This run uses the ASAP7 PDK with modified .lib files. The gates' delay, capacitance and power values were changed, so the results differ from those of the original ASAP7. The other PDK files (.lef, .gds, wire RC) are unchanged.

--- src/rtl/mem_port_arbiter.sv ---
// -----------------------------------------------------------------------------
// mem_port_arbiter
//
// Shares one single-port memory between three requesters:
//   port 0 : debug / program loader (always highest priority)
//   port 1 : CPU data access (load/store)
//   port 2 : CPU instruction fetch
//
// Each access is sequenced as request -> ISSUE (one cycle, mem_en=1, gnt
// pulse) -> optional WAIT (reads only, RD_LAT cycles) -> rvalid pulse with
// rdata passed through from mem_rdata. Writes complete in their ISSUE cycle,
// and the next arbitration happens in that same cycle, so writes from
// different ports can go back to back.
//
// Configuration macro ARB_RR_EN:
//   undefined : fixed priority 0 > 1 > 2, and fetch (port 2) is promoted to
//               0 > 2 > 1 after STARVE_MAX consecutive lost arbitrations.
//   defined   : ports 1 and 2 alternate round-robin below port 0; the
//               starvation counter is removed and STARVE_MAX is unused.
//
// Ports:
//   CLK, rst_n                   clock (rising edge), async active-low reset
//   req, we [2:0]                per-port request / write enable
//   addr0..2, wdata0..2          per-port address / write data
//   gnt, rvalid [2:0]            per-port grant pulse / read-data-valid pulse
//   rdata                        read data shared by all ports
//   mem_en, mem_we, mem_addr,
//   mem_wdata, mem_rdata         memory macro interface
//   cpu_stall                    stall to the CPU while port 1/2 work is open
// -----------------------------------------------------------------------------
module mem_port_arbiter #(
  parameter int ADDR_W     = 32,
  parameter int DATA_W     = 32,
  parameter int RD_LAT     = 1,
  parameter int STARVE_MAX = 8
) (
  input  logic              CLK,
  input  logic              rst_n,
  input  logic [2:0]        req,
  input  logic [2:0]        we,
  input  logic [ADDR_W-1:0] addr0,
  input  logic [ADDR_W-1:0] addr1,
  input  logic [ADDR_W-1:0] addr2,
  input  logic [DATA_W-1:0] wdata0,
  input  logic [DATA_W-1:0] wdata1,
  input  logic [DATA_W-1:0] wdata2,
  output logic [2:0]        gnt,
  output logic [2:0]        rvalid,
  output logic [DATA_W-1:0] rdata,
  output logic              mem_en,
  output logic              mem_we,
  output logic [ADDR_W-1:0] mem_addr,
  output logic [DATA_W-1:0] mem_wdata,
  input  logic [DATA_W-1:0] mem_rdata,
  output logic              cpu_stall
);

  typedef enum logic [1:0] {
    IDLE  = 2'd0,
    ISSUE = 2'd1,
    WAIT  = 2'd2
  } state_t;

  state_t      state;
  state_t      state_nxt;
  logic [1:0]  owner;       // port currently in ISSUE/WAIT
  logic [2:0]  owner_oh;
  logic [2:0]  lat_cnt;     // remaining WAIT cycles, 1 means final
  logic        last_wait;
  logic        arb_point;
  logic [2:0]  req_m;
  logic        win_valid;
  logic [1:0]  win_idx;
  logic        promote;     // port 2 ranks above port 1 this arbitration

  assign owner_oh  = 3'b001 << owner;
  assign last_wait = (state == WAIT) && (lat_cnt == 3'd1);

  // The memory is free again in a write's ISSUE cycle and in the final WAIT
  // cycle of a read (the read data is on the bus but the port can be reused).
  assign arb_point = (state == IDLE) || ((state == ISSUE) && mem_we) || last_wait;

  // The port being granted this cycle still holds req; hide it so it is not
  // granted twice for one access.
  assign req_m = req & ~gnt;

  // ---------------------------------------------------------------------------
  // Priority state: starvation counter or round-robin pointer
  // ---------------------------------------------------------------------------
`ifdef ARB_RR_EN
  logic last_was_2;   // last granted of {1,2} was port 2

  assign promote = !last_was_2;

  always_ff @(posedge CLK or negedge rst_n) begin
    if (!rst_n) begin
      last_was_2 <= 1'b1;   // port 1 goes first after reset
    end else if (arb_point && win_valid && (win_idx != 2'd0)) begin
      last_was_2 <= (win_idx == 2'd2);
    end
  end
`else
  localparam int STARVE_W = $clog2(STARVE_MAX + 1);

  logic [STARVE_W-1:0] starve_cnt;

  assign promote = (starve_cnt == STARVE_W'(STARVE_MAX));

  always_ff @(posedge CLK or negedge rst_n) begin
    if (!rst_n) begin
      starve_cnt <= '0;
    end else if (arb_point) begin
      if (!req_m[2] || (win_valid && (win_idx == 2'd2))) begin
        starve_cnt <= '0;
      end else if (!promote) begin
        starve_cnt <= starve_cnt + STARVE_W'(1);
      end
    end
  end
`endif

  // ---------------------------------------------------------------------------
  // Winner selection
  // ---------------------------------------------------------------------------
  always_comb begin
    // NOTE: every combinational output gets a default before any branch;
    // a path that leaves one unassigned would infer a latch.
    win_valid = |req_m;
    win_idx   = 2'd0;
    if (req_m[0]) begin
      win_idx = 2'd0;
    end else if (promote) begin
      win_idx = req_m[2] ? 2'd2 : 2'd1;
    end else begin
      win_idx = req_m[1] ? 2'd1 : 2'd2;
    end
  end

  // ---------------------------------------------------------------------------
  // FSM: state register / next state / outputs
  // ---------------------------------------------------------------------------
  always_ff @(posedge CLK or negedge rst_n) begin
    // NOTE: sequential state uses non-blocking assignments so every register
    // samples pre-edge values regardless of block evaluation order.
    if (!rst_n) begin
      state <= IDLE;
    end else begin
      state <= state_nxt;
    end
  end

  always_comb begin
    state_nxt = state;
    unique case (state)
      IDLE:    state_nxt = win_valid ? ISSUE : IDLE;
      ISSUE:   begin
        if (mem_we) begin
          state_nxt = win_valid ? ISSUE : IDLE;
        end else begin
          state_nxt = WAIT;
        end
      end
      WAIT:    begin
        if (last_wait) begin
          state_nxt = win_valid ? ISSUE : IDLE;
        end
      end
      default: state_nxt = IDLE;
    endcase
  end

  always_comb begin
    mem_en = (state == ISSUE);
    gnt    = mem_en ? owner_oh : 3'b000;
    rvalid = last_wait ? owner_oh : 3'b000;
    rdata  = (|rvalid) ? mem_rdata : '0;
  end

  // ---------------------------------------------------------------------------
  // Captured access and read latency counter
  // ---------------------------------------------------------------------------
  always_ff @(posedge CLK or negedge rst_n) begin
    if (!rst_n) begin
      owner     <= 2'd0;
      mem_we    <= 1'b0;
      mem_addr  <= '0;
      mem_wdata <= '0;
      lat_cnt   <= 3'd0;
    end else begin
      if (arb_point && win_valid) begin
        owner <= win_idx;
        unique case (win_idx)
          2'd0: begin
            mem_we    <= we[0];
            mem_addr  <= addr0;
            mem_wdata <= wdata0;
          end
          2'd1: begin
            mem_we    <= we[1];
            mem_addr  <= addr1;
            mem_wdata <= wdata1;
          end
          default: begin
            mem_we    <= we[2];
            mem_addr  <= addr2;
            mem_wdata <= wdata2;
          end
        endcase
      end
      if ((state == ISSUE) && !mem_we) begin
        lat_cnt <= 3'(RD_LAT);
      end else if (state == WAIT) begin
        lat_cnt <= lat_cnt - 3'd1;
      end
    end
  end

  // ---------------------------------------------------------------------------
  // CPU stall: a CPU port is busy while it requests or while its read is in
  // flight (the requester drops req after gnt); the completing cycle is free.
  // ---------------------------------------------------------------------------
  logic       read_pend;
  logic [1:0] cpu_busy;
  logic [1:0] cpu_done;

  assign read_pend = ((state == ISSUE) && !mem_we) || (state == WAIT);
  assign cpu_busy  = req[2:1] | (read_pend ? owner_oh[2:1] : 2'b00);
  assign cpu_done  = (gnt[2:1] & {2{mem_we}}) | rvalid[2:1];
  assign cpu_stall = |(cpu_busy & ~cpu_done);

endmodule
--- config.mk ---
export PLATFORM = asap7
export DESIGN_NAME = mem_port_arbiter
export DESIGN_NICKNAME = d
export VERILOG_FILES = /design/src/rtl/mem_port_arbiter.sv
export SDC_FILE = /design/constraint.sdc
export NUM_CORES = 1
export LEC_CHECK = 0
export BC_NLDM_LIB_FILES = /design/modified/asap7sc7p5t_AO_RVT_FF_nldm_211120.lib /design/modified/asap7sc7p5t_INVBUF_RVT_FF_nldm_220122.lib /design/modified/asap7sc7p5t_OA_RVT_FF_nldm_211120.lib /design/modified/asap7sc7p5t_SIMPLE_RVT_FF_nldm_211120.lib /design/modified/asap7sc7p5t_SEQ_RVT_FF_nldm_220123.lib
export BUFFER_PORTS_ARGS = -buffer_cell BUFx2_ASAP7_75t_R
export CELL_PAD_IN_SITES_DETAIL_PLACEMENT = 0
export CELL_PAD_IN_SITES_GLOBAL_PLACEMENT = 1
export CORE_UTILIZATION = 38
export CORNER = BC
export CTS_CLUSTER_DIAMETER = 8
export DETAILED_ROUTE_END_ITERATION = 10
export HOLD_SLACK_MARGIN = 8.0
export PLACE_DENSITY = 0.85
export SLEW_MARGIN = 25
export SYNTH_ARGS = -nofsm -noshare
export SYNTH_HDL_FRONTEND = slang
export SYNTH_SLANG_ARGS = --single-unit
--- constraint.sdc ---
# times in ps, capacitances in fF
create_clock -name CLK -period 550 [get_ports CLK]
set_clock_uncertainty 20 [all_clocks]
set_input_delay 27.5 -clock CLK [delete_from_list [all_inputs] [get_ports CLK]]
set_output_delay 27.5 -clock CLK [all_outputs]
set_load 1 [all_outputs]
--- asap7_excerpts/config.mk ---
# Excerpt of asap7/config.mk
# The design's config.mk overrides what is set with ?=.
export DONT_USE_CELLS          = *x1p*_ASAP7* *xp*_ASAP7*
export DONT_USE_CELLS          += SDF* ICG*
export PLACE_DENSITY ?= 0.60
export MIN_ROUTING_LAYER       ?= M2
export MIN_CLK_ROUTING_LAYER   ?= M4
export MAX_ROUTING_LAYER       ?= M7
--- asap7_excerpts/tech.lef ---
# Excerpt of asap7/lef/asap7_tech_1x_201209.lef
LAYER M2
  TYPE ROUTING ;
  DIRECTION HORIZONTAL ;
  WIDTH 0.018 ;
  PITCH 0.045 0.036 ;
END M2
LAYER M3
  TYPE ROUTING ;
  DIRECTION VERTICAL ;
  PITCH 0.036 ;
  WIDTH 0.018 ;
END M3
LAYER M4
  TYPE ROUTING ;
  DIRECTION HORIZONTAL ;
  PITCH 0.048 ;
  WIDTH 0.024 ;
END M4
LAYER M5
  TYPE ROUTING ;
  DIRECTION VERTICAL ;
  PITCH 0.048 ;
  WIDTH 0.024 ;
END M5
LAYER M6
  TYPE ROUTING ;
  DIRECTION HORIZONTAL ;
  PITCH 0.064 ;
  WIDTH 0.032 ;
END M6
LAYER M7
  TYPE ROUTING ;
  DIRECTION VERTICAL ;
  PITCH 0.064 ;
  WIDTH 0.032 ;
  TYPE ROUTING ;
  DIRECTION VERTICAL ;
END M7
# Excerpt of asap7/lef/asap7sc7p5t_28_R_1x_220121a.lef
SITE asap7sc7p5t
  CLASS CORE ;
  SIZE 0.054 BY 0.270 ;
END asap7sc7p5t
--- asap7_excerpts/setRC.tcl ---
# Excerpt of asap7/setRC.tcl
# kohm/um and fF/um, for estimates until the routed wires are extracted.
set_layer_rc -layer M2 -resistance 4.62311E-02 -capacitance 1.84542E-01
set_layer_rc -layer M3 -resistance 3.63251E-02 -capacitance 1.53955E-01
set_layer_rc -layer M4 -resistance 2.03083E-02 -capacitance 1.89434E-01
set_layer_rc -layer M5 -resistance 1.93005E-02 -capacitance 1.71593E-01
set_layer_rc -layer M6 -resistance 1.18619E-02 -capacitance 1.76146E-01
set_layer_rc -layer M7 -resistance 1.25311E-02 -capacitance 1.47030E-01
set_wire_rc -signal -resistance 3.23151E-02 -capacitance 1.73323E-01
set_wire_rc -clock -resistance 5.13971E-02 -capacitance 1.44549E-01
--- asap7_excerpts/modified/cells.lib ---
/* modified .lib (not the original values) */
/* An excerpt, not the whole library; the values are the modified ones that the flow read. It holds,
   for a selection of cell families, the type with the most instances after synthesis of run 1. Some
   cells of the worst setup path after synthesis of run 1 are included. Some of that path's arcs
   have their delay table, with only the index points near the path's slews and loads. Where several
   tables fit an arc's edges, the slowest sets its delay; tables that set no delay on this path are
   left out. The other tables are samples, cut to their first index points. All files have the units
   and conditions of the first. Everything else is left out. */
/* /design/modified/asap7sc7p5t_AO_RVT_FF_nldm_211120.lib (modified) */
library (asap7sc7p5t_AO_RVT_FF_nldm_211120) {
  delay_model : table_lookup;
  capacitive_load_unit (1,ff);
  leakage_power_unit : "1pW";
  time_unit : "1ps";
  voltage_unit : "1V";
  input_threshold_pct_fall : 50;
  input_threshold_pct_rise : 50;
  nom_voltage : 0.77;
  output_threshold_pct_fall : 50;
  output_threshold_pct_rise : 50;
  slew_lower_threshold_pct_fall : 10;
  slew_lower_threshold_pct_rise : 10;
  slew_upper_threshold_pct_fall : 90;
  slew_upper_threshold_pct_rise : 90;
  lu_table_template (delay_template_7x7_x1) {
    variable_1 : input_net_transition;
    variable_2 : total_output_net_capacitance;
  }
  power_lut_template (power_template_7x7_x1) {
    variable_1 : input_transition_time;
    variable_2 : total_output_net_capacitance;
  }
  cell (AOI22x1_ASAP7_75t_R) {
    area : 0.1458;
    leakage_power () {
      value : 109.206;
    }
    pin (Y) {
      direction : output;
      function : "(!A1 * !B1) + (!A1 * !B2) + (!A2 * !B1) + (!A2 * !B2)";
      timing () {
        related_pin : "A2";
        timing_sense : negative_unate;
        timing_type : combinational;
        when : "(A1 * !B1 * B2)";
        cell_fall (delay_template_7x7_x1) {
          index_1 ("20, 40");
          index_2 ("0.72, 1.44, 2.88");
          values ( \
            "8.58154, 10.626, 13.9678", \
            "10.6545, 13.2979, 17.7095" \
          );
        }
      }
      internal_power () {
        related_pin : "B2";
        when : "(!A1 * !A2 * B1)";
        rise_power (power_template_7x7_x1) {
          index_1 ("5, 10, 20");
          index_2 ("0.72, 1.44");
          values ( \
            "1.07223, 1.08585", \
            "1.05072, 1.06473", \
            "1.03679, 1.04387" \
          );
        }
      }
    }
    pin (A1) {
      direction : input;
      capacitance : 1.6545;
    }
    pin (A2) {
      direction : input;
      capacitance : 1.84224;
    }
    pin (B1) {
      direction : input;
      capacitance : 1.5224;
    }
    pin (B2) {
      direction : input;
      capacitance : 1.72301;
    }
  }
}
/* /design/modified/asap7sc7p5t_INVBUF_RVT_FF_nldm_220122.lib (modified) */
library (asap7sc7p5t_INVBUF_RVT_FF_nldm_211120) {
  lu_table_template (delay_template_7x7_x1) {
    variable_1 : input_net_transition;
    variable_2 : total_output_net_capacitance;
  }
  cell (BUFx2_ASAP7_75t_R) {
    area : 0.0729;
    leakage_power () {
      value : 40.0102;
    }
    pin (Y) {
      direction : output;
      function : "A";
    }
    pin (A) {
      direction : input;
      capacitance : 0.675139;
    }
  }
  cell (BUFx4f_ASAP7_75t_R) {
    area : 0.11664;
    pin (Y) {
      direction : output;
      function : "A";
      timing () {
        related_pin : "A";
        timing_sense : positive_unate;
        timing_type : combinational;
        cell_rise (delay_template_7x7_x1) {
          index_1 ("10, 20, 40");
          index_2 ("5.76, 11.52, 23.04");
          values ( \
            "14.3922, 18.0541, 25.0101", \
            "16.7454, 20.3911, 27.3225", \
            "19.9493, 23.676, 30.6323" \
          );
        }
      }
    }
    pin (A) {
      direction : input;
      capacitance : 1.27524;
    }
  }
  cell (INVx1_ASAP7_75t_R) {
    area : 0.04374;
    leakage_power () {
      value : 14.3511;
    }
    pin (Y) {
      direction : output;
      function : "!A";
    }
    pin (A) {
      direction : input;
      capacitance : 0.69739;
    }
  }
  cell (INVx2_ASAP7_75t_R) {
    area : 0.05832;
    pin (Y) {
      direction : output;
      function : "!A";
      timing () {
        related_pin : "A";
        timing_sense : negative_unate;
        timing_type : combinational;
        cell_fall (delay_template_7x7_x1) {
          index_1 ("40, 80, 160");
          index_2 ("1.44, 2.88");
          values ( \
            "9.4371, 13.5117", \
            "11.66, 17.0656", \
            "14.0072, 21.1672" \
          );
        }
      }
    }
    pin (A) {
      direction : input;
      capacitance : 1.34686;
    }
  }
}
/* /design/modified/asap7sc7p5t_OA_RVT_FF_nldm_211120.lib (modified) */
library (asap7sc7p5t_OA_RVT_FF_nldm_211120) {
  lu_table_template (delay_template_7x7_x1) {
    variable_1 : input_net_transition;
    variable_2 : total_output_net_capacitance;
  }
  cell (OA211x2_ASAP7_75t_R) {
    area : 0.11664;
    pin (Y) {
      direction : output;
      function : "(A1 * B * C) + (A2 * B * C)";
      timing () {
        related_pin : "B";
        timing_sense : positive_unate;
        timing_type : combinational;
        when : "(A1 * A2 * C)";
        cell_fall (delay_template_7x7_x1) {
          index_1 ("20, 40");
          index_2 ("1.44, 2.88, 5.76");
          values ( \
            "35.733, 39.131, 44.5418", \
            "43.9459, 47.3058, 52.7101" \
          );
        }
      }
    }
    pin (A1) {
      direction : input;
      capacitance : 0.579048;
    }
    pin (A2) {
      direction : input;
      capacitance : 0.610348;
    }
    pin (B) {
      direction : input;
      capacitance : 0.467608;
    }
    pin (C) {
      direction : input;
      capacitance : 0.478569;
    }
  }
  cell (OA21x2_ASAP7_75t_R) {
    area : 0.10206;
    leakage_power () {
      value : 59.1965;
    }
    pin (Y) {
      direction : output;
      function : "(A1 * B) + (A2 * B)";
    }
    pin (A1) {
      direction : input;
      capacitance : 0.661642;
    }
    pin (A2) {
      direction : input;
      capacitance : 0.693884;
    }
    pin (B) {
      direction : input;
      capacitance : 0.680863;
    }
  }
}
/* /design/modified/asap7sc7p5t_SIMPLE_RVT_FF_nldm_211120.lib (modified) */
library (asap7sc7p5t_SIMPLE_RVT_FF_nldm_250407) {
  lu_table_template (delay_template_7x7) {
    variable_1 : input_net_transition;
    variable_2 : total_output_net_capacitance;
  }
  power_lut_template (power_template_7x7) {
    variable_1 : input_transition_time;
    variable_2 : total_output_net_capacitance;
  }
  cell (AND2x2_ASAP7_75t_R) {
    area : 0.08748;
    cell_leakage_power : 42.9531;
    leakage_power () {
      value : 42.9531;
    }
    pin (Y) {
      direction : output;
      function : "(A * B)";
      timing () {
        related_pin : "A";
        timing_sense : positive_unate;
        timing_type : combinational;
        cell_rise (delay_template_7x7) {
          index_1 ("5, 10");
          index_2 ("1.44, 2.88");
          values ( \
            "12.9006, 15.1096", \
            "13.7617, 15.9686" \
          );
        }
      }
    }
    pin (A) {
      direction : input;
      capacitance : 0.83698;
    }
    pin (B) {
      direction : input;
      capacitance : 0.853976;
    }
  }
  cell (NAND2x1_ASAP7_75t_R) {
    area : 0.08748;
    cell_leakage_power : 54.0369;
    leakage_power () {
      value : 54.0369;
    }
    pin (Y) {
      direction : output;
      function : "(!A) + (!B)";
      timing () {
        related_pin : "A";
        timing_sense : negative_unate;
        timing_type : combinational;
        cell_rise (delay_template_7x7) {
          index_1 ("5, 10, 20");
          index_2 ("0.72, 1.44");
          values ( \
            "8.53043, 10.7329", \
            "10.3334, 12.549", \
            "13.5237, 16.16" \
          );
        }
      }
    }
    pin (A) {
      direction : input;
      capacitance : 1.0574;
    }
    pin (B) {
      direction : input;
      capacitance : 1.05894;
    }
  }
  cell (NOR2x1_ASAP7_75t_R) {
    area : 0.08748;
    cell_leakage_power : 22.9365;
    leakage_power () {
      value : 22.9365;
    }
    pin (Y) {
      direction : output;
      function : "(!A * !B)";
    }
    pin (A) {
      direction : input;
      capacitance : 1.61237;
    }
    pin (B) {
      direction : input;
      capacitance : 1.6342;
    }
  }
  cell (NOR3x1_ASAP7_75t_R) {
    area : 0.16038;
    pin (Y) {
      direction : output;
      function : "(!A * !B * !C)";
      timing () {
        related_pin : "C";
        timing_sense : negative_unate;
        timing_type : combinational;
        cell_rise (delay_template_7x7) {
          index_1 ("10, 20, 40");
          index_2 ("0.72, 1.44, 2.88");
          values ( \
            "9.45515, 11.3241, 14.9762", \
            "10.9066, 12.9702, 16.8195", \
            "12.7461, 15.0932, 19.3685" \
          );
        }
      }
    }
    pin (A) {
      direction : input;
      capacitance : 2.12414;
    }
    pin (B) {
      direction : input;
      capacitance : 2.06681;
    }
    pin (C) {
      direction : input;
      capacitance : 2.00866;
    }
  }
  cell (OR3x1_ASAP7_75t_R) {
    area : 0.08748;
    cell_leakage_power : 47.3244;
    leakage_power () {
      value : 47.3244;
    }
    pin (Y) {
      direction : output;
      function : "(A) + (B) + (C)";
      internal_power () {
        related_pin : "C";
        rise_power (power_template_7x7) {
          index_1 ("5, 10");
          index_2 ("0.72, 1.44");
          values ( \
            "0.324064, 0.334669", \
            "0.315996, 0.324429" \
          );
        }
      }
    }
    pin (A) {
      direction : input;
      capacitance : 0.869414;
    }
    pin (B) {
      direction : input;
      capacitance : 0.815539;
    }
    pin (C) {
      direction : input;
      capacitance : 0.859536;
    }
  }
  cell (OR4x1_ASAP7_75t_R) {
    area : 0.10206;
    pin (Y) {
      direction : output;
      function : "(A) + (B) + (C) + (D)";
      timing () {
        related_pin : "C";
        timing_sense : positive_unate;
        timing_type : combinational;
        cell_fall (delay_template_7x7) {
          index_1 ("10, 20, 40");
          index_2 ("1.44, 2.88, 5.76");
          values ( \
            "31.6509, 36.8315, 45.5459", \
            "33.5906, 38.7716, 47.4891", \
            "36.9824, 42.2283, 51.0386" \
          );
        }
      }
    }
    pin (A) {
      direction : input;
      capacitance : 0.873717;
    }
    pin (B) {
      direction : input;
      capacitance : 0.816148;
    }
    pin (C) {
      direction : input;
      capacitance : 0.814404;
    }
    pin (D) {
      direction : input;
      capacitance : 0.838489;
    }
  }
  cell (TIEHIx1_ASAP7_75t_R) {
    area : 0.04374;
    cell_leakage_power : 0.432423;
    leakage_power () {
      value : 0.432423;
    }
    pin (H) {
      direction : output;
      function : "1";
    }
  }
}
/* /design/modified/asap7sc7p5t_SEQ_RVT_FF_nldm_220123.lib (modified) */
library (asap7sc7p5t_SEQ_RVT_FF_nldm_220123) {
  lu_table_template (delay_template_7x7) {
    variable_1 : input_net_transition;
    variable_2 : total_output_net_capacitance;
  }
  power_lut_template (passive_power_template_7x1) {
    variable_1 : input_transition_time;
  }
  cell (DFFASRHQNx1_ASAP7_75t_R) {
    area : 0.37908;
    leakage_power () {
      value : 78.1751;
    }
    pin (QN) {
      direction : output;
      function : "IQN";
      timing () {
        related_pin : "CLK";
        timing_sense : non_unate;
        timing_type : rising_edge;
        cell_rise (delay_template_7x7) {
          index_1 ("5, 10, 20");
          index_2 ("5.76, 11.52");
          values ( \
            "55.9834, 72.4464", \
            "57.5094, 74.0094", \
            "60.2201, 76.7139" \
          );
        }
      }
    }
    pin (CLK) {
      direction : input;
      capacitance : 0.508184;
      internal_power () {
        when : "(!D * !RESETN * !SETN * !QN)";
        rise_power (passive_power_template_7x1) {
          index_1 ("5, 10, 20");
          values ( \
            "0.451575, 0.445041, 0.438712" \
          );
        }
      }
    }
    pin (D) {
      direction : input;
      capacitance : 0.629663;
    }
    pin (RESETN) {
      direction : input;
      capacitance : 0.810938;
    }
    pin (SETN) {
      direction : input;
      capacitance : 1.1761;
    }
    ff (IQN,IQNN) {
      clear : "!SETN";
      clocked_on : "CLK";
      next_state : "!D";
      preset : "!RESETN";
    }
  }
}
(results with the modified .lib)
; ---- Word-level counts from Yosys, hierarchy flattened
; Cells that the tools add are included.
; Widths: inputs -> output; s select.
[word_totals]
out_inout_bits = 105
reg_bits = 76
in_bits = 232
[classes]
n_mux = 19
n_reduce_logical = 18
n_addsub = 2
n_eq_ne = 8
bitwise_logic = 7
shifts = 1
[ops]
columns = cell, n
row1 = $pmux 32 s2, 2
row2 = $mux 32, 1
row3 = $mux 2, 7
row4 = $mux 3, 4
row5 = $mux 4, 2
row6 = $pmux 2 s3, 1
row7 = $reduce_or 3->1, 2
row8 = $logic_and 1x1->1, 5
row9 = $add 4x1->4 const B, 1
row10 = $and 2x2->2, 2
row11 = $eq 2x1->1 const B, 2
row12 = $eq 2x2->1 const B, 2
row13 = $eq 4x4->1 const B, 1
row14 = $logic_not 2->1, 2
row15 = $logic_or 1x1->1, 4
row16 = $or 2x2->2, 2
row17 = $and 3x3->3, 1
row18 = $eq 3x1->1 const B, 1
row19 = $not 3->3, 1
row20 = $shl 1x2->3 const A, 1
row21 = $sub 3x1->3 const B, 1
row22 = $logic_not 1->1, 2
row23 = $ne 2x1->1 const B, 1
row24 = $ne 2x2->1 const B, 1
row25 = other kinds (6), 6

; ---- Longest topological paths before layout
; Gate-level depths: netlist of run 1.
[depth]
ltp_word = 12
ltp_mapped = 10

; ---- Least setup slack after synthesis of run 1
; OpenSTA, ideal clock, no wires.
[synth_timing]
kind = register -> register
startpoint = reg starve_cnt[0]
endpoint = reg mem_addr[10]
setup_ps = 15.5
setup_slack_ps = 279.0
required_ps = 514.5
path_stages_with_launch = 9
t_arrival_ps = 235.5
path_cell_list = DFFASRHQNx1 INVx2 OR4x1 OA211x2 NOR3x1 BUFx4f BUFx4f AOI22x1 AOI22x1
[synth_between]
elab_chain_cells = 5
word_cells_on_any_way = 6
cone_classes = eq/ne (2) / mux (3) / reduce/logical (1)
[synth_rtl]
columns = element, line
row1 = "start, declared", 105  ; logic [STARVE_W-1:0] starve_cnt;
row2 = "start signal, assigned", 116  ; starve_cnt <= starve_cnt + STARVE_W'(1);
row3 = $eq 4x4->1 (*), 107  ; assign promote = (starve_cnt == STARVE_W'(STARVE_MAX));
row4 = $mux 2 (*), 132  ; end else if (promote) begin
row5 = $mux 2 (*), 130  ; if (req_m[0]) begin
row6 = $eq 2x1->1 / $logic_not 2->1 (equally long branches), 192  ; unique case (win_idx)
row7 = $pmux 32 s2 (*), 192
row8 = "end signal, assigned", 195  ; mem_addr <= addr0;
row9 = "end signal, assigned", 200  ; mem_addr <= addr1;
row10 = "end signal, assigned", 205  ; mem_addr <= addr2;
row11 = "end, declared", 52  ; output logic [ADDR_W-1:0] mem_addr,
; Every way passes the cells marked *; elsewhere a longest branch is shown, timed or not.
; A chain may end at the register's enable or synchronous reset.

; ---- Worst setup path after layout of run 1
[layout_timing]
startpoint = reg state[0]
endpoint = reg mem_wdata[0]
[layout_between]
elab_chain_cells = 9
word_cells_on_any_way = 19
cone_classes = eq/ne (3) / mux (6) / bitwise (2) / reduce/logical (8)
[layout_rtl]
columns = element, line
row1 = "start, declared", 64  ; state_t state;
row2 = "start signal, assigned", 148  ; state <= state_nxt;
row3 = $eq 2x1->1, "81, 173"
row4 = $mux 3, 174  ; gnt = mem_en ? owner_oh : 3'b000;
row5 = $not 3->3, 85  ; assign req_m = req & ~gnt;
row6 = $and 3x3->3, 85
row7 = $mux 2 (on tied branches), "135, 133"
row8 = $mux 2, 132
row9 = $mux 2, 130
row10 = $eq 2x1->1 / $logic_not 2->1 (equally long branches), 192
row11 = $pmux 32 s2, 192
row12 = "end signal, assigned", 196  ; mem_wdata <= wdata0;
row13 = "end signal, assigned", 201  ; mem_wdata <= wdata1;
row14 = "end signal, assigned", 206  ; mem_wdata <= wdata2;
row15 = "end, declared", 53  ; output logic [DATA_W-1:0] mem_wdata,
; Parallel ways exist; a longest one is shown, timed or not.

; ---- Cells and area after synthesis of run 1, for the excerpt's cell types
[synth_cell_usage]
columns = cell_type, n, area_um2
row1 = AOI22x1, 130, 18.954
row2 = INVx1, 77, 3.368
row3 = DFFASRHQNx1, 76, 28.810
row4 = OR3x1, 68, 5.949
row5 = AND2x2, 37, 3.237
row6 = BUFx2, 32, 2.333
row7 = OA21x2, 6, 0.612
row8 = NAND2x1, 6, 0.525
row9 = BUFx4f, 5, 0.583
row10 = NOR2x1, 5, 0.437
row11 = OA211x2, 3, 0.350
row12 = OR4x1, 3, 0.306
row13 = INVx2, 3, 0.175
row14 = NOR3x1, 1, 0.160
row15 = TIEHIx1, 1, 0.044
row16 = other types (19), 130, 15.178
row17 = all cells, 583, 81.021

; ---- Slew, load and delay along the worst setup path after synthesis of run 1
; OpenSTA, ideal clock, no wires.
[synth_launch]
kind = register -> register
launch_clock_arrival_ps = 0.0
[synth_arcs]
columns = cell_type, arc, edges, in_slew_ps, output_load_fF, cell_delay_ps, out_arrival_ps
row1 = DFFASRHQNx1, CLK -> QN, rise -> rise, 0.0, 6.21, 55.7, 55.7
row2 = INVx2, A -> Y, rise -> fall, 46.4, 2.60, 13.2, 69.0
row3 = OR4x1, C -> Y, fall -> fall, 16.8, 3.11, 38.8, 107.8
row4 = OA211x2, B -> Y, fall -> fall, 24.1, 2.70, 40.4, 148.2
row5 = NOR3x1, C -> Y, fall -> rise, 17.1, 2.63, 15.6, 163.8
row6 = BUFx4f, A -> Y, rise -> rise, 23.0, 15.28, 23.1, 187.0
row7 = BUFx4f, A -> Y, rise -> rise, 23.2, 18.42, 25.1, 212.1
row8 = AOI22x1, A2 -> Y, rise -> fall, 27.4, 1.52, 11.8, 223.9
row9 = AOI22x1, B1 -> Y, fall -> rise, 21.1, 0.63, 11.6, 235.5
[synth_path_end]
t_arrival_ps = 235.5
required_ps = 514.5
setup_slack_ps = 279.0

(results with the modified .lib)
==> run metrics, run 1 <==
run status=finished with violations; failing checks=slew limit; clock latency on the worst-skew pair=roughly 44 ps; CP Launch Type=register; Die X=16.6 um; # DRC=0; CORE AREA=208 um2; max-cap viol count=0; Slew Viols, Final=35; P&R area growth vs syn=73.0%; Post-Syn Area per Cell=around 0.14 um2; gpl congestion=approximately 0.56; FF-to-FF End=mem_wdata[0]; critical path arrival=just over 400 ps; # setup viols final=0; vias in the first global route=a little over 8000; Worst Path Class, Setup=register to register; Total Routing Usage GR=between 10% and 20%; top-count cell post-synth=AOI22x1; DP Area=roughly 110 um2; Core Util, Final=just under 70%; Slew headroom=-30.7%; DPL Wire Length=~1.8 mm; Slew @ Worst Pin=around 420 ps; CTS H-Tree Depth=3; Die ar.=approximately 280 um2; Post-synth ARST share=100%; global-route wire length before repair=4.04 mm; Initial Util=a little under 40%; Crit Path Max Fanout=68; maximum buffer depth of the clock tree=2; Post-Syn Area=roughly 81 um2; Hold EP=mem_wdata[16]; CP Capture Type=register; Lkg Pwr=40.2 nW; R2R depth=9; Clock Pin Slew Worst Setup and Hold Paths=approximately 18 ps; register area=28.8 um2; Synth top cells by count=130 x AOI22x1, 77 x INVx1, 76 x DFFASRHQNx1, 68 x OR3x1, 67 x AOI21x1; PostCTS Resize Cnt=0; WL M2=~910 um; post-synthesis sequential area ratio=about 36%; TritonCTS clock tree=built; Worst EP required=about 560 ps; footprint of the multi-input gates=roughly 43 um2; Num CTS Buffers=9; Max Freq=approximately 2.5 GHz; Main synth FF type=DFFASRHQNx1; hold crit path type=primary input to register; Vias/cell=between 6 and 7; Yosys reg bits=between 70 and 80; number of I/O port buffers=~340; leading cell types by total area after synthesis=DFFASRHQNx1 36%, AOI22x1 23%, AOI21x1 9.6%; Power Density=roughly 22000 mW/mm2; layout cell share with drive strength beyond 1=about three fifths; Die Y=approximately 17 um; largest net degree at the start of global routing=77; post-route minimum period=between 400 and 500 ps; via count=9378; YS warnings=1; DR iter-0 viols=between 150 and 200; leading area contributor after synthesis=DFFASRHQNx1; Post-CTS Setup Bufs=0; drt total wl=roughly 2.8 mm; clock sink count=76; Tcrit/Tclk final=around three quarters; Critical R2R Launch=state[0]; worst hold start=wdata1[16]; num rows=between 50 and 60; 1st-pass router iterations=4; nets@finish=roughly 1600; ANT nets after route=0; fin area=between 100 and 150 um2; clock root buffer=BUFx4; DR WL M4=approximately 320 um; setup_tns=0 ps; I/O pin count=337; peak supply drop=8.42 mV; R2R Setup Slk=around 150 ps; post-synth cell types=34; Tot Pwr=~0.0031 W; Final Instance Count excl. Fillers=around 1500; fill cell count=1057; Synth top area share=a little over a third; final hold vios=0; number of diodes=0; Worst Hold Depth=6; dpl cells=between 1000 and 1500; total grt overflow=0; RSZ-0062 raised after global routing=no; highest metal layer with signal wires=M7; Post-CTS Hold Fix Bufs=between 200 and 250; Syn Inst Count=583; M3 WL=1.38 mm; post-DR wirelength/cell=about 1.9 um
-- layout by cell type (no fill, tap or decap), types with 2 or more instances in the layout --
cell type | Yosys | layout
OR3x1 | 68 | 68
OA21x2 | 6 | 6
NOR2x1 | 5 | 5
AO221x1 | 4 | 4
AO21x1 | 9 | 9
AND4x1 | 5 | 5
OR4x1 | 3 | 3
TIEHIx1 | 1 | 76
BUFx6f | 5 | 10
OA22x2 | 2 | 2
OR2x2 | 2 | 2
AOI21x1 | 67 | 67
INVx1 | 77 | 76
BUFx16f | 0 | 2
BUFx2 | 32 | 740
OAI21x1 | 2 | 2
DFFASRHQNx1 | 76 | 76
AOI22x1 | 130 | 130
OA211x2 | 3 | 3
AND2x2 | 37 | 37
NAND2x1 | 6 | 5
AND3x1 | 7 | 7
BUFx8 | 0 | 2
INVx4 | 0 | 3
BUFx3 | 14 | 4
BUFx4 | 0 | 9
INVx2 | 3 | 4
AO32x1 | 2 | 2
-- state kept, by name, summed over array words and instances, names as in the netlist --
name / cells
mem_addr: 32
owner: 2
starve_cnt: 4
state: 2
mem_wdata: 32
lat_cnt: 3
mem_we: 1
-- critical path, stage by stage (launching register included) --
cell	delay, ps
DFFASRHQNx1	65
INVx3	23
AND3x4	53
OR2x2	36
OA21x2	61
BUFx6f	30
AOI21x1	12
BUFx2	21
AOI22x1	9
BUFx2	14
-- power breakdown --
group | leakage, nW | total (W) | switching (W) | internal (W)
Sequential | 3.75 | 0.000617 | 0.000118 | 0.000499
Clock | 0.811 | 0.000245 | 0.0000818 | 0.000163
Combinational | 35.6 | 0.00222 | 0.000855 | 0.00136
Total | 40.2 | 0.00308 | 0.00105 | 0.00202
-- kinds of logic after synthesis --
logic type      share of synthesized area [%]
buf+inv                                  11.8
other cells                            0.0540
simple gates                             15.5
compound gates                           37.1
flops                                    35.6
-- final cells by class --
cell class	count	share of cell area [%]
clock buffer	13	1.32
inverter	81	2.59
multi-input combinational	365	30.6
tap	106	2.21
sequential	76	20.6
tie	76	2.37
timing repair buffer	755	40.1
clock inverter	3	0.187
-- how the worst max path moves through the flow --
stage	startpoint	end	slack (ps)	cells past startpoint
after floorplan	starve_cnt[0]	mem_addr[10]	279	8
after global placement	owner[1]	mem_addr[26]	191	7
after detailed placement	state[0]	mem_wdata[0]	188	7
after CTS	state[0]	mem_wdata[2]	162	9
after global routing	state[0]	mem_wdata[0]	142	9
final	state[0]	mem_wdata[0]	147	9
-- stage by stage --
stage	hold slack (ps)	setup slack [ps]
4_1_cts	-24.4	162
2_1_floorplan	-9.40	279
3_3_place_gp	19.3	191
3_5_place_dp	19.5	188
5_1_grt	7.55	142
6_report	8.78	147
-- metal layers --
metal	track usage (%)	vias to the layer above
M7	0	-
M6	0	6
M5	6.23	6
M4	3.80	244
M3	21.8	766
M2	23.2	4789
M1	-	3567
Power figures use the tool's default switching activity.
==> run 2, diff against run 1 <==
ABC_AREA = 1   (was default)
CORE_UTILIZATION = 31   (was 38)
PLACE_DENSITY = 0.75   (was 0.85)
clock period = 340 ps   (was 550 ps; I/O delays follow)
(results with the modified .lib)
==> run 2 against run 1 <==
- the flow finishes with violations (hold timing)
- utilization decreased by 8.7 points
- largest cell class unchanged
- combinational power increased by 100%
- largest power group unchanged
- setup slack got worse by 140 ps
- register-to-register slack got worse by 140 ps
- first-iteration DRC count decreased by 49%
- sequential share of layout area decreased by 1.3 points
- total power increased by 89%
- final area increased by 6.6%
- synthesized area decreased by 1.9%
- count of clock-buffer cells in the layout unchanged
- die area increased by 18%
- final cell count increased by 12%
==> run metrics, run 2 <==
run status=finished with violations; Max Freq=about 3.0 GHz; PostCTS Resize Cnt=0; Synth top area share=a little over a third; Die ar.=approximately 320 um2; failing checks=hold timing; post-DR wirelength/cell=about 1.6 um; largest net degree at the start of global routing=between 40 and 50; leading cell types by total area after synthesis=DFFASRHQNx1 36%, AOI21x1 27%, AND2x2 17%; Worst EP required=around 350 ps; gpl congestion=approximately 0.57; Total Routing Usage GR=between 9 and 10%; R2R depth=11; DPL Wire Length=~1.9 mm; via count=roughly 9000; vias in the first global route=just over 8000; commonest non-fill, non-tap cells in the layout=848 x BUFx2, 187 x AOI21x1, 150 x AND2x2; global-route wire length before repair=3.87 mm; top-count cell post-synth=AOI21x1; clock sink count=76; Yosys reg bits=76; # setup viols final=0; ANT nets after route=0; Clock Pin Slew Worst Setup and Hold Paths=between 15 and 20 ps; Main synth FF type=DFFASRHQNx1; layout cell share with drive strength beyond 1=68.9%; Slew Viols, Final=0; Num CTS Buffers=9; post-synth cell types=22; drt total wl=approximately 2.7 mm; footprint of the multi-input gates=roughly 44 um2; Power Density=between 30000 and 40000 mW/mm2; setup_tns=0 ps; num rows=59; clock latency on the worst-skew pair=roughly 44 ps; maximum buffer depth of the clock tree=2; Worst Path Class, Setup=register to register; Post-CTS Setup Bufs=0; # DRC=0; Vias/cell=between 5 and 6; Syn Inst Count=610; peak supply drop=around 13 mV; clock root buffer=BUFx4; fill cell count=~1400; Synth top cells by count=187 x AOI21x1, 150 x AND2x2, 76 x DFFASRHQNx1, 72 x INVx1, 19 x BUFx2; Slew @ Worst Pin=134 ps; Post-Syn Area per Cell=approximately 0.13 um2; CTS H-Tree Depth=3; CP Launch Type=register; Post-CTS Hold Fix Bufs=approximately 230; 1st-pass router iterations=4; Lkg Pwr=roughly 43 nW; critical path arrival=347 ps; Slew headroom=about three fifths; most common cell after layout, fill and taps aside=BUFx2; Die Y=around 18 um; final hold vios=20; Tcrit/Tclk final=98.9%; YS warnings=1; hold crit path type=primary input to register; nets@finish=around 1800; Worst Hold Depth=4; Initial Util=31.2%; number of diodes=0; largest registers=mem_addr (32), mem_wdata (32), starve_cnt (4); post-route minimum period=around 340 ps; Post-synth ARST share=between 90% and 100%; P&R area growth vs syn=88.0%; CP Capture Type=register; CORE AREA=roughly 250 um2; TritonCTS clock tree=built; total grt overflow=0; RSZ-0062 raised after global routing=no; Post-Syn Area=about 80 um2; I/O pin count=337; DR iter-0 viols=96; Crit Path Max Fanout=40; post-synthesis sequential area ratio=a little over a third; max-cap viol count=0; final hold slack=-23.5 ps; number of I/O port buffers=336; Die X=~18 um; leading area contributor after synthesis=DFFASRHQNx1; register area=28.8 um2
[run 2: cell count changes in the layout (fill, tap and decap cells not counted), sizes merged, moves of 12 or more]
cell   before  now
BUF       768  890
AOI22     130   16
NAND2       6   18
AOI21      67  187
OR3        68    0
AND2       37  150
[run 2: cells by family (layout without fill, tap and decap cells)]
logic type	after synthesis	after routing	synth area share, %
AO/OA/AOI/OAI	221	221	32.7
AND/OR/NAND/NOR	192	192	21.5
buffers and inverters	117	971	9.00
flip-flops	76	76	36.2
XOR/XNOR	3	3	0.605
other	1	76	0.0550
[run 2: power breakdown]
part,internal [W],switching [W]
registers,0.000838,0.000137
logic,0.00291,0.00157
clock network,0.000241,0.000135
total,0.00399,0.00184
[run 2: worst paths after layout]
path | to | slack (ps) | start
setup / recovery | mem_addr[21] | 4 | state[1]
hold / removal | mem_addr[29] | -24 | addr1[29]
setup reg to reg | mem_addr[21] | 4 | state[1]
hold reg to reg | lat_cnt[0] | 28 | lat_cnt[0]
max in group asynchronous | starve_cnt[0] | 234 | rst_n
min in group asynchronous | mem_wdata[1] | 13 | rst_n
[run 2: final cells by class]
type                            count  area share [%]
Sequential cell                    76            19.3
Inverter                           78            2.34
Clock buffer                       13            1.15
Tie cell                           76            2.22
Clock inverter                      3           0.176
Multi-Input combinational cell    416            29.1
Tap cell                          118            2.30
Timing Repair Buffer              877            43.4
[run 2: critical path, cell delays in order, from the launching register on]
cell and delay, ps:
DFFASRHQNx1 61, INVx2 18, AND3x2 29, NAND2x2 16, NAND2x1 26, NAND2x2 16, BUFx6f 20, AND2x2 35
AOI21x1 8, BUFx2 12, BUFx2 10, BUFx2 11
[run 2: layer usage]
layer	GRT usage [%]	wire length, um
M2	18.9	920
M3	18.3	1350
M4	3.84	272
M5	3.94	174
M6	0	0
M7	0	0
[run 2: metrics by stage]
stage | power [W] | instances | util [%] | instance area [um2] | setup WS [ps]
detailed placement | 0.00362 | 1130 | 43.3 | 110 | 63.4
finish | 0.00583 | 1657 | 58.7 | 149 | 3.79
global route | 0.00599 | 1657 | 58.7 | 149 | 7.18
floorplan | 0.00304 | 685 | - | 82.8 | 88.8
global placement | 0.00361 | 1130 | 43.3 | 110 | 67.1
CTS | 0.00471 | 1378 | 50.7 | 129 | 42.1
==> run 3, diff against run 2 <==
ABC_AREA = default   (was 1)
CORE_UTILIZATION = 32   (was 31)
PLACE_DENSITY = 0.76   (was 0.75)
REMOVE_ABC_BUFFERS = 1   (was default)
(results with the modified .lib)
==> run 3 against run 2 <==
- the flow still finishes with violations (hold timing)
- first-iteration DRC count up 120%
- hold slack worse by 0.23 ps
- via count is 7.6% higher
- clock power is essentially flat
- sequential share of layout area increased by 0.18 points
- utilization up 0.86 points
- register-to-register slack improved by 4 ps
- final cell count down 4.6%
- flip-flop and latch count stayed put
- wire length is 13% higher
- die area decreased by 1.2%
- sequential power increased by 1%
- largest power group unchanged
==> run metrics, run 3 (same netlist as run 1, synthesis figures left out) <==
run status=finished with violations; failing checks=hold timing; clock latency on the worst-skew pair=roughly 44 ps; number of I/O port buffers=336; CTS H-Tree Depth=3; largest net degree at the start of global routing=52; via count=9825; Crit Path Max Fanout=43; clock sink count=76; layout cell share with drive strength beyond 1=a little under two thirds; Worst Path Class, Setup=register to register; CP Capture Type=register; drt total wl=just over 3 mm; ANT nets after route=0; setup ws final=~7.7 ps; Worst path slowest cell=DFFASRHQNx1; Slew headroom=~37%; P&R area growth vs syn=82.8%; num rows=58; CORE AREA=~250 um2; # DRC=0; commonest non-fill, non-tap cells in the layout=823 x BUFx2, 130 x AOI22x1, 76 x INVx1, 76 x DFFASRHQNx1, 76 x TIEHIx1; Die ar.=between 300 and 400 um2; CP Launch Type=register; Num CTS Buffers=9; clock root buffer=BUFx4; critical-path cell list=INVx1 > OR3x1 > AO21x1 > NAND3x2 > BUFx24 > AOI22x1 > BUFx2 > AOI22x1 > BUFx2; Lkg Pwr=42.7 nW; 1st-pass router iterations=4; DPL Wire Length=2.02 mm; CP max stage delay=~64 ps; final hold vios=4; max-cap viol count=0; final hold slack=-23.8 ps; Worst EP required=about 350 ps; post-DR wirelength/cell=between 1.5 and 2 um; maximum buffer depth of the clock tree=2; Die Y=~18 um; Initial Util=32.6%; setup_tns=0 ps; PostCTS Resize Cnt=0; hold crit path type=primary input to register; Vias/cell=between 6 and 7; most common cell after layout, fill and taps aside=BUFx2; Tcrit/Tclk final=slightly below 100%; fin area=approximately 150 um2; post-route minimum period=about 330 ps; DP Area=110 um2; peak supply drop=roughly 11 mV; DR iter-0 viols=between 200 and 250; gpl congestion=about 0.57; Max Freq=around 3.0 GHz; Clock Pin Slew Worst Setup and Hold Paths=19 ps; Die X=around 18 um; pre-CTS setup slack=between 40 and 50 ps; Total Routing Usage GR=approximately 10%; I/O pin count=between 300 and 400; critical path arrival=343 ps; total grt overflow=0; Power Density=roughly 37000 mW/mm2; # setup viols final=0; global-route wire length before repair=4.14 mm; Slew @ Worst Pin=201 ps; RSZ-0062 raised after global routing=no; nets@finish=1692; number of diodes=0; Slew Viols, Final=0; vias in the first global route=8028; largest registers=mem_addr (32), mem_wdata (32), starve_cnt (4); TritonCTS clock tree=built
run 3: area by class of cell:
cell class | instances | area (um2)
fillers | 1300 | 101
repair buffers | 851 | 63.8
multi-input cells | 365 | 43.0
flip-flops and latches | 76 | 28.8
inverters | 81 | 3.63
well taps | 116 | 3.38
tie cells | 76 | 3.32
clock buffers | 11 | 1.53
clock inverters | 5 | 0.656
run 3: per-layer routing:
layer	wire length, um	part of all wire, %	up-vias	GRT usage (%)
M7	0	0	-	0
M6	0	0	0	0
M5	152	4.9	0	3.31
M4	480	16	167	6.31
M3	1430	46	831	18.2
M2	1020	33	5069	22.1
M1	-	-	3758	-
run 3: critical path: cells and delay by family, from the launching register on:
| family | cells | cell delay (ps) |
|---|---|---|
| compound gates | 3 | 53 |
| buf+inv | 4 | 81 |
| flops | 1 | 64 |
| simple gates | 2 | 51 |
run 3: power breakdown:
part / switching (W) / internal, W
Clock: 0.000145 / 0.000230
Sequential: 0.000181 / 0.000807
Combinational: 0.00151 / 0.00256
run 3: final timing paths:
kind	startpoint	to	slack, ps	cells after the start
setup reg to reg	owner[1]	mem_we	8	9
min in group asynchronous	rst_n	mem_addr[5]	17	6
max in group asynchronous	rst_n	mem_addr[10]	223	6
setup / recovery	owner[1]	mem_we	8	9
hold reg to reg	mem_wdata[11]	mem_wdata[11]	31	2
hold / removal	addr2[22]	mem_addr[22]	-24	4
run 3: stage by stage:
stage / utilization [%] / hold slack, ps / power [W] / instances
detailed placement: 44.2 / 12.4 / 0.00361 / 1073
finish: 59.6 / -23.8 / 0.00544 / 1581
global route: 59.6 / -25.3 / 0.00554 / 1581
global placement: 44.2 / 12.2 / 0.00361 / 1073
CTS: 51.6 / -37.5 / 0.00455 / 1311
floorplan: - / -19.9 / 0.00371 / 598
run 3: what timing repair did:
item,in CTS,in global routing
hold buffers,222,265
setup buffers,0,5
endpoints found under the setup margin,0,15
hold endpoints to repair,118,118
